$ cat config.mk
export PLATFORM = ihp-sg13g2
export DESIGN_NAME = pipemw_nway
export DESIGN_NICKNAME = d
export VERILOG_FILES = /design/src/rtl/pipe_pkg.sv /design/src/rtl/pipemw_conflict.sv /design/src/rtl/pipemw_nway.sv
export SDC_FILE = /design/constraint.sdc
export NUM_CORES = 1
export LEC_CHECK = 0
export BUFFER_PORTS_ARGS = -buffer_cell sg13g2_buf_2
export CORE_MARGIN = 20
export CORE_UTILIZATION = 30
export DETAILED_ROUTE_END_ITERATION = 8
export HOLD_SLACK_MARGIN = 0.02
export PLACE_DENSITY_LB_ADDON = 0.08
export SYNTH_ARGS = -nofsm -noshare
export SYNTH_HDL_FRONTEND = slang
export SYNTH_SLANG_ARGS = --single-unit
$ cat constraint.sdc
create_clock -name clk -period 1.4 [get_ports clk]
set_input_delay 0 -clock clk [delete_from_list [all_inputs] [get_ports clk]]
set_output_delay 0 -clock clk [all_outputs]
set_load 0.005 [all_outputs]
$ cat src/rtl/pipe_pkg.sv
// Shared defaults for the M/W pipeline register slice.
// Imported by the writeback stage and its helper logic.
package pipe_pkg;

  localparam int LANES_DEF = 2;
  localparam int DW_DEF    = 32;
  localparam int RW_DEF    = 5;
  localparam int CW_DEF    = 32;
  localparam int ZERO_REG  = 0;

endpackage

$ cat src/rtl/pipemw_conflict.sv
// Same-destination squash mask for the W stage.
// Older lane loses to any younger lane writing the same register.
module pipemw_conflict
  import pipe_pkg::*;
#(
  parameter int LANES = LANES_DEF,
  parameter int RW    = RW_DEF
) (
  input  logic [LANES-1:0]    qual,
  input  logic [LANES*RW-1:0] writereg,
  output logic [LANES-1:0]    squash
);

  always_comb begin
    squash = '0;
    for (int i = 0; i < LANES; i++) begin
      for (int j = i + 1; j < LANES; j++) begin
        if (qual[i] && qual[j] &&
            writereg[i*RW +: RW] == writereg[j*RW +: RW])
          squash[i] = 1'b1;
      end
    end
  end

endmodule

$ cat src/rtl/pipemw_nway.sv
// Multi-lane M->W pipeline register with writeback mux,
// register-write qualification and retired-instruction counter.
module pipemw_nway
  import pipe_pkg::*;
#(
  parameter int LANES = LANES_DEF,
  parameter int DW    = DW_DEF,
  parameter int RW    = RW_DEF,
  parameter int CW    = CW_DEF
) (
  input  logic                clk,
  input  logic                rst,
  input  logic                stallw,
  input  logic                flushw,
  input  logic [LANES-1:0]    validm,
  input  logic [LANES-1:0]    memtoregm,
  input  logic [LANES-1:0]    regwritem,
  input  logic [LANES*DW-1:0] readdatam,
  input  logic [LANES*DW-1:0] aluoutm,
  input  logic [LANES*RW-1:0] writeregm,
  output logic [LANES-1:0]    validw,
  output logic [LANES-1:0]    memtoregw,
  output logic [LANES-1:0]    regwritew,
  output logic [LANES*DW-1:0] readdataw,
  output logic [LANES*DW-1:0] aluoutw,
  output logic [LANES*RW-1:0] writeregw,
  output logic [LANES*DW-1:0] resultw,
  output logic [CW-1:0]       retiredw
);

  function automatic logic [CW-1:0] popcount(
    input logic [LANES-1:0] v
  );
    logic [CW-1:0] c;
    c = '0;
    for (int i = 0; i < LANES; i++)
      c = c + CW'(v[i]);
    return c;
  endfunction

  logic [LANES-1:0] qual;
  logic [LANES-1:0] squash;

  always_comb begin
    qual = '0;
    for (int i = 0; i < LANES; i++)
      qual[i] = validm[i] & regwritem[i] &
                (writeregm[i*RW +: RW] != RW'(ZERO_REG));
  end

  pipemw_conflict #(
    .LANES (LANES),
    .RW    (RW)
  ) u_conflict (
    .qual     (qual),
    .writereg (writeregm),
    .squash   (squash)
  );

  always_ff @(posedge clk) begin
    if (rst) begin
      validw    <= '0;
      memtoregw <= '0;
      regwritew <= '0;
      readdataw <= '0;
      aluoutw   <= '0;
      writeregw <= '0;
      retiredw  <= '0;
    end else if (stallw) begin
      validw    <= validw;
      memtoregw <= memtoregw;
      regwritew <= regwritew;
      retiredw  <= retiredw;
    end else if (flushw) begin
      // Bubble: control cleared, payload left as-is.
      validw    <= '0;
      memtoregw <= '0;
      regwritew <= '0;
    end else begin
      validw    <= validm;
      memtoregw <= memtoregm & validm;
      regwritew <= qual & ~squash;
      readdataw <= readdatam;
      aluoutw   <= aluoutm;
      writeregw <= writeregm;
      retiredw  <= retiredw + popcount(validm);
    end
  end

  always_comb begin
    resultw = '0;
    for (int i = 0; i < LANES; i++) begin
      if (!rst)
        resultw[i*DW +: DW] = memtoregw[i] ?
          readdataw[i*DW +: DW] : aluoutw[i*DW +: DW];
    end
  end

endmodule

==> flow_summary.yaml, run 1 <==
pwr:
  power_density_mw_per_mm2: 529.0
  leakagePower_nw: 1759
  peakVddDrop_v: 0.02113
  total_power_mw: 13.40
die:
  die_w_um: 269.2
  n_tap_cell: 0
  dieHeight_um: 269.2
  fp-row-count: 59
  ios: 388
  start_util: 0.3086
  dieArea_mm2: 0.07246
  coreArea_mm2: 0.05106
hold_path:
  worstHoldPathType: "in -> reg"
  min_from: "flushw"
placement:
  place_inst: 1653
  hpwl_mm: 39.09
  globalplace.congestion: 0.5989
  place_ws_ns: 0.06926
  portBuffers: 387
  postPlaceCellArea_mm2: 0.02109
cells_and_area:
  nets: 2014
  final_core_util: 0.4962
  stdcell_count: 1880
  design_area_mm2: 0.02534
  drive_above_1_share: 0.2415
  areaGrowthSynthToFinish_pct: 60.78
  num_antenna_cells: 0
route:
  dr.pass1.iters: 4
  vias: 9340
  viasPerCell: 4.968
  drc: 0
  ant_nets: 0
  drt_wl_total_mm: 49.13
  wl_per_cell_um: 26.13
  drtIter0Drc: 287
sta:
  setup_tns_ns: 0
  setup_ws_ns: 0.07247
  tightest_slew_ns: 0.2278
  period_needed_ns: 1.328
  hold_violations: 0
  drv_fanout: 1
  setup_violations: 0
  holdWs_ns: 0.06898
  slew_viol_final: 0
  fin_worst_skew_ns: 0.003161
  finalCritPeriodShare: 0.9482
  max_freq_mhz: 753.3
  rsz0062_at_grt: "no"
  relSlewSlack: 0.9091
synthesis:
  synth_cell_types: 24
  avgSynthCellArea_um2: 15.36
  syn_area_mm2: 0.01576
  synth-seq-area-share: 0.5472
  yosys.area.top_type: "dfrbpq_1"
  yosysWarnings: 1
  synth_top_flop_cell: "dfrbpq_1"
  synth_area_leaders: "dfrbpq_1, nand2_1, a21oi_1"
  yosysMostFrequentCell: "nand2_1"
  netlist_top_cells_count: "nand2_1, a21oi_1, dfrbpq_1"
  ys_seq_elements: 176
  yosys.area.top_type_share: 0.5472
  syn_inst: 1026
clocking:
  clockBufferDepth: 3
  cts.reportedPaths.clkPinSlew_ns: 0.03
  clock_latency_ns: 0.37
  cts_root_buf: "buf_8"
  htreeDepth: 5
  cts_made_buffers: 49
  cts.sinks: 176
  cts_tree: "built"
grt:
  grt_pass1_vias: 9912
  antenna_found_initial: 0
  grt_pass1_wl_mm: 72.27
  overflow: 0
  grt_max_degree: 17
  grt_usage: 0.08648
critical_path:
  path_cells: "buf_2 -> dlygate4sd3_1 -> nor2_1 -> buf_4 -> buf_2 -> nand3_1 -> nor3_1 -> o21ai_1 -> dlygate4sd3_1 -> o21ai_1"
  startpoint_type: "primary input"
  critical_path_class: "in -> reg"
  critPathLaunch: "stallw"
  cp-end-kind: "flop"
  required_ns: 1.64
  slowest_delay_ns: 0.40
  r2r-start: "retiredw[4]$_SDFFE_PP0P_"
  arrival_ns: 1.57
  crit_slowest_cell: "dlygate4sd3_1"
  cp_max_fo: 8
outcome:
  status: "complete, but fails checks"
  violations: "fanout limit"
job:
  maxCapViolCount: 0
-- sequential cells by signal (all words and copies together) (netlist names) --
name and count:
aluoutw 64, readdataw 64, retiredw 32, writeregw 10
memtoregw 2, regwritew 2, validw 2
-- cells by family (layout without fill, tap and decap cells) --
logic type      after synthesis  after routing  share of synthesized area
xor+xnor                     33             33                    0.03040
other cells                   1            176                  0.0004606
simple gates                511            511                     0.2557
flops                       176            176                     0.5472
compound gates              221            221                     0.1275
buf+inv                      84            763                    0.03880
-- area by class of cell --
cell class              instances  area [um2]
clock inverters                16       87.09
inverters                       3       16.33
tie cells                     176        1277
clock buffers                  49        1504
multi-input cells             765        6517
repair buffers                695        7310
flip-flops and latches        176        8624
fillers                      3103       25730
-- placed cells by master (no fill, tap or decap), types with 12 or more instances in the layout --
| cell type | netlist | routed |
|---|---|---|
| a21oi_1 | 210 | 210 |
| buf_1 | 77 | 131 |
| buf_16 | 0 | 16 |
| buf_2 | 4 | 396 |
| buf_8 | 0 | 37 |
| dfrbpq_1 | 176 | 175 |
| dlygate4sd3_1 | 0 | 161 |
| inv_1 | 3 | 19 |
| nand2_1 | 354 | 354 |
| nand2b_1 | 67 | 67 |
| nand3_1 | 12 | 12 |
| nand4_1 | 15 | 15 |
| nor2_1 | 31 | 31 |
| tiehi | 1 | 176 |
| xor2_1 | 24 | 24 |
-- layer usage --
layer | routed length (um) | track usage | vias up | share of wire
Metal5 | 0 | 0 | - | 0
Metal4 | 618 | 0.0003563 | 0 | 0.013
Metal3 | 22880 | 0.1459 | 80 | 0.47
Metal2 | 25630 | 0.2056 | 4244 | 0.52
Metal1 | - | - | 5016 | -
-- timing repair --
action | in CTS | in global routing
endpoints found under the setup margin | 0 | 26
setup buffers | 0 | 1
hold buffers | 160 | 1
endpoints found under the hold margin | 145 | 4
gates resized for setup | 0 | 2
-- worst max-delay path: cells and delay by family --
| kind | cells | cell delay [ns] |
|---|---|---|
| AOI/OAI and AO/OA | 2 | 0.12 |
| and+or+nand+nor | 3 | 0.32 |
| buffers and inverters | 5 | 1.12 |
-- power breakdown --
group	switching, mW	total [mW]	internal, mW
registers	0.0998	7.13	7.03
logic	0.509	1.13	0.618
clock network	1.72	5.15	3.43
total	2.33	13.4	11.1
-- path summary, 6_finish.rpt --
check                               to  slack [ns]  depth (start not counted)
min          readdataw[2]$_SDFFE_PP0P_        0.07                          5
max          regwritew[0]$_SDFFE_PP0N_        0.07                         10
max reg2reg  retiredw[26]$_SDFFE_PP0P_        0.10                          7
min reg2reg  writeregw[3]$_SDFFE_PP0P_        0.29                          2
(Power assumes the default switching activity.)
==> run 2: changes to the inputs <==
CORE_MARGIN = not set   (was 20)
SETUP_SLACK_MARGIN = 0.5   (was not set)
==> run 2 against run 1 <==
  * The run still ends with fanout limit unresolved
  * Cell count rose by 1.1%
  * Wire length rose by 1.6%
  * Die area fell by 3.7%
==> flow_summary.yaml, run 2 (same netlist as run 1, synthesis figures left out) <==
cells_and_area:
  num_antenna_cells: 0
  reg_top3: "aluoutw: 64 flops, readdataw: 64 flops, retiredw: 32 flops"
  areaGrowthSynthToFinish_pct: 70.77
  design_area_mm2: 0.02691
  most-common-layout-cells: "buf_2, nand2_1, tiehi, dfrbpq_1, a21oi_1"
  multi_input_area_mm2: 0.006882
  fillerInstances: 3031
  stdcell_count: 1901
  seqCellArea_mm2: 0.008644
  drive_above_1_share: 0.3083
  nets: 2035
  layout_commonest_cell: "buf_2"
critical_path:
  cp-end-kind: "flop"
  r2r-start: "retiredw[9]$_SDFFE_PP0P_"
  required_ns: 1.64
  path_cells: "nand4_1 -> nor4_2 -> buf_8 -> nand4_1 -> buf_2 -> or3_1 -> a21oi_1"
  arrival_ns: 1.46
  slowest_delay_ns: 0.19
  r2r_slack_ns: 0.18
  crit_slowest_cell: "dfrbpq_2"
  startpoint_type: "flop"
  cp_common_cell: "nand4_1"
  critical_path_class: "reg -> reg"
  reg2reg_depth: 7
  reg2reg_to: "retiredw[26]$_SDFFE_PP0P_"
  cp_max_fo: 7
placement:
  place_inst: 1640
  postPlaceCellArea_mm2: 0.02104
  portBuffers: 387
  place_ws_ns: 0.1024
  hpwl_mm: 38.29
  globalplace.congestion: 0.5586
sta:
  finalCritPeriodShare: 0.8707
  period_needed_ns: 1.219
  max_freq_mhz: 820.3
  hold_violations: 0
  relSlewSlack: 0.9068
  rsz0062_at_grt: "yes"
  fin_worst_skew_ns: 0.005399
  setup_tns_ns: 0
  drv_fanout: 1
  setup_violations: 0
  setup_ws_ns: 0.1810
  tightest_slew_ns: 0.2336
  slew_viol_final: 0
job:
  maxCapViolCount: 0
grt:
  grt_max_degree: 17
  grt_pass1_wl_mm: 73.22
  antenna_found_initial: 0
  grt_pass1_vias: 10050
  grt_usage: 0.09103
  overflow: 0
die:
  coreArea_mm2: 0.05182
  fp-row-count: 60
  dieArea_mm2: 0.06979
  die_w_um: 264.2
  n_tap_cell: 0
  dieHeight_um: 264.2
  start_util: 0.3041
  ios: 388
route:
  ant_nets: 0
  drtIter0Drc: 376
  vias: 9533
  dr.pass1.iters: 4
  viasPerCell: 5.015
  wl_per_cell_um: 26.25
  drc: 0
  drt_wl_total_mm: 49.90
pwr:
  power_density_mw_per_mm2: 502.6
  total_power_mw: 13.53
  peakVddDrop_v: 0.02091
  leakagePower_nw: 1761
clocking:
  htreeDepth: 5
  clock_latency_ns: 0.37
  cts.reportedPaths.clkPinSlew_ns: 0.03
  cts_tree: "built"
  cts.sinks: 176
  cts_root_buf: "buf_8"
  cts_made_buffers: 49
  clockBufferDepth: 3
hold_path:
  holdPathStages: 3
  worstHoldPathType: "in -> reg"
  min_from: "rst"
  min_to: "retiredw[15]$_SDFFE_PP0P_"
outcome:
  status: "complete, but fails checks"
  violations: "fanout limit"
## run 2: cell count changes in the layout (fill, tap and decap cells not counted), moves of 18 or more
cell	change
a21oi_1	-51
a21oi_2	+51
buf_1	-19
buf_16	+18
buf_8	+24
nand2_1	-21
nand2_2	+21
## run 2: metrics by stage
stage	hold WS (ns)	utilization
after detailed placement	0.1698	0.4061
after global placement	0.1698	0.4059
final	0.04385	0.5193
after floorplan	0.1058	-
after CTS	0.03331	0.5088
after global routing	0.04811	0.5193
## run 2: timing repair
item | in CTS | in global routing
hold endpoints to repair | 146 | 0
hold buffers | 155 | 0
gates resized for setup | 121 | 66
pin swaps | 49 | 46
endpoints found under the setup margin | 97 | 97
setup buffers | 35 | 6
## run 2: how the worst max path moves through the flow
stage                                    from                        end  slack, ns  depth (start not counted)
floorplan           retiredw[14]$_SDFFE_PP0P_  retiredw[28]$_SDFFE_PP0P_       0.25                          7
global placement     retiredw[7]$_SDFFE_PP0P_  retiredw[24]$_SDFFE_PP0P_       0.13                          7
detailed placement   retiredw[7]$_SDFFE_PP0P_  retiredw[28]$_SDFFE_PP0P_       0.10                          6
CTS                 retiredw[10]$_SDFFE_PP0P_  retiredw[26]$_SDFFE_PP0P_       0.16                          7
global route         retiredw[9]$_SDFFE_PP0P_  retiredw[29]$_SDFFE_PP0P_       0.07                          7
finish               retiredw[9]$_SDFFE_PP0P_  retiredw[26]$_SDFFE_PP0P_       0.18                          7
## run 2: worst max-delay path, delay by kind of cell, from the launching register on
kind / cells / cell delay [ns]
compound gates: 1 / 0.07
buf+inv: 2 / 0.24
simple gates: 4 / 0.58
flops: 1 / 0.19
## run 2: routing by layer
metal	routed length (um)	GRT usage
Metal5	0	0
Metal2	26010	0.2191
Metal4	1049	0
Metal3	22840	0.1512
## run 2: report_power, final
group	internal, mW	total [mW]	switching, mW
logic	0.687	1.23	0.543
clock network	3.42	5.16	1.73
registers	7.03	7.14	0.105
total	11.1	13.5	2.38
## run 2: layout make-up
cell class,count,area share
Sequential cell,176,0.3212
Timing Repair Buffer,716,0.3158
Multi-Input combinational cell,765,0.2557
Clock buffer,49,0.05590
Tie cell,176,0.04747
Clock inverter,16,0.003236
Inverter,3,0.0006068
==> run 3: changes to the inputs <==
GPL_TIMING_DRIVEN = 0   (was not set)
MAX_ROUTING_LAYER = Metal4   (was not set)
==> run 3 against run 2 <==
  * The run still ends with fanout limit unresolved
  * Largest cell class is now non-clock buffers
  * Register-to-register slack worse by 0.07 ns
  * Core utilization up 1.6 points
  * Clock power up 1%
  * Power up 1.1%
  * Highest routed layer unchanged
  * Global-route usage up 5.3 points
  * Worst setup slack worse by 0.068 ns
  * Largest power group unchanged
  * Critical path type unchanged
==> flow_summary.yaml, run 3 (same netlist as run 1, synthesis figures left out) <==
outcome:
  status: "complete, but fails checks"
  violations: "fanout limit"
cells_and_area:
  layout_commonest_cell: "buf_2"
  reg_top3: "aluoutw: 64 flops, readdataw: 64 flops, retiredw: 32 flops"
  drive_above_1_share: 0.3347
  most-common-layout-cells: "buf_2, nand2_1, tiehi, dfrbpq_1, dlygate4sd3_1"
  nets: 2067
  fillerInstances: 3005
  multi_input_area_mm2: 0.007002
  areaGrowthSynthToFinish_pct: 75.97
  seqCellArea_mm2: 0.008647
  stdcell_count: 1933
  num_antenna_cells: 0
sta:
  rsz0062_at_grt: "yes"
  finalCritPeriodShare: 0.9194
  drv_fanout: 1
  hold_violations: 0
  setup_tns_ns: 0
  slew_viol_final: 0
  tightest_slew_ns: 0.2926
  period_needed_ns: 1.287
  fin_worst_skew_ns: 0.004259
  relSlewSlack: 0.8833
  setup_violations: 0
  holdWs_ns: 0.09186
  max_freq_mhz: 776.9
grt:
  grt_max_degree: 17
  overflow: 0
  grt_usage: 0.1436
  antenna_found_initial: 0
  grt_pass1_wl_mm: 81.02
  grt_pass1_vias: 10280
critical_path:
  critical_path_class: "reg -> reg"
  r2r_slack_ns: 0.11
  startpoint_type: "flop"
  cp_max_fo: 3
  cp-end-kind: "flop"
  r2r-start: "retiredw[2]$_SDFFE_PP0P_"
  reg2reg_depth: 11
  reg2reg_to: "retiredw[12]$_SDFFE_PP0P_"
  arrival_ns: 1.54
  cp-endpoint: "retiredw[12]$_SDFFE_PP0P_"
  critPathLaunch: "retiredw[2]$_SDFFE_PP0P_"
  required_ns: 1.65
route:
  drt_wl_total_mm: 56.94
  ant_nets: 0
  drtIter0Drc: 493
  dr.pass1.iters: 4
  wl_per_cell_um: 29.46
  drc: 0
  vias: 9811
  viasPerCell: 5.076
placement:
  hpwl_mm: 43.96
  globalplace.congestion: 0.6998
  place_inst: 1661
  portBuffers: 386
die:
  coreArea_mm2: 0.05182
  start_util: 0.3041
  n_tap_cell: 0
  fp-row-count: 60
  die_w_um: 264.2
  ios: 388
  dieHeight_um: 264.2
  dieArea_mm2: 0.06979
clocking:
  cts_root_buf: "buf_8"
  cts_made_buffers: 49
  cts_tree: "built"
  cts.sinks: 176
  clockBufferDepth: 3
  clock_latency_ns: 0.37
  cts.reportedPaths.clkPinSlew_ns: 0.03
  htreeDepth: 5
pwr:
  leakagePower_nw: 1728
  power_density_mw_per_mm2: 493.1
  total_power_mw: 13.67
  peakVddDrop_v: 0.01022
job:
  maxCapViolCount: 0
hold_path:
  holdPathStages: 4
  worstHoldPathType: "in -> reg"
[run 3: cell count changes in the layout (fill, tap and decap cells not counted), sizes merged]
cell and change:
buf +35, dlygate4sd3 -3
[run 3: how the worst min path moves through the flow]
stage                                             to  slack (ns)          start
final                       aluoutw[20]$_SDFFE_PP0P_        0.09            rst
after global placement      aluoutw[35]$_SDFFE_PP0P_        0.17    aluoutm[35]
after global routing        aluoutw[25]$_SDFFE_PP0P_        0.13         flushw
after detailed placement  readdataw[35]$_SDFFE_PP0P_        0.17  readdatam[35]
after floorplan              aluoutw[0]$_SDFFE_PP0P_        0.11     aluoutm[0]
after CTS                   aluoutw[20]$_SDFFE_PP0P_        0.10            rst
[run 3: metrics by stage]
step	setup WS, ns	cell area (um2)	util
after floorplan	0.2524	17080	-
after global placement	-0.02334	20580	0.3972
after global routing	0.006103	27730	0.5351
after CTS	0.1171	27190	0.5247
final	0.1129	27730	0.5351
after detailed placement	-0.2192	21120	0.4076
[run 3: area by class of cell]
| type | instances | share of cell area |
|---|---|---|
| Multi-Input combinational cell | 765 | 0.2525 |
| Clock buffer | 49 | 0.05424 |
| Inverter | 3 | 0.0005889 |
| Clock inverter | 16 | 0.003141 |
| Sequential cell | 176 | 0.3118 |
| Tie cell | 176 | 0.04606 |
| Timing Repair Buffer | 667 | 0.2910 |
| Buffer | 81 | 0.04057 |
[run 3: where the power goes]
part	switching, mW	internal, mW
sequential	0.100	7.03
clock	1.79	3.43
combinational	0.604	0.720
total	2.49	11.2
[run 3: critical path, stage by stage (launching register included)]
cell      delay (ns)
dfrbpq_2        0.19
nand4_1         0.15
buf_1           0.10
buf_1           0.06
buf_1           0.06
buf_1           0.07
buf_2           0.08
nor2_2          0.08
buf_2           0.11
nand4_1         0.10
xor2_1          0.12
nor2_1          0.05
[run 3: timing repair]
action	4_1_cts	5_1_grt
gates resized for setup	221	68
hold buffers	152	0
pin swaps	72	31
setup buffers	42	13
endpoints found under the setup margin	191	180
endpoints found under the hold margin	145	0
[run 3: per-layer routing]
layer | vias to the layer above | wire [um] | track usage
Metal1 | 5128 | - | -
Metal2 | 4574 | 30230 | 0.2542
Metal3 | 109 | 25680 | 0.1683
Metal4 | 0 | 1036 | 0.001730
Metal5 | - | 0 | -
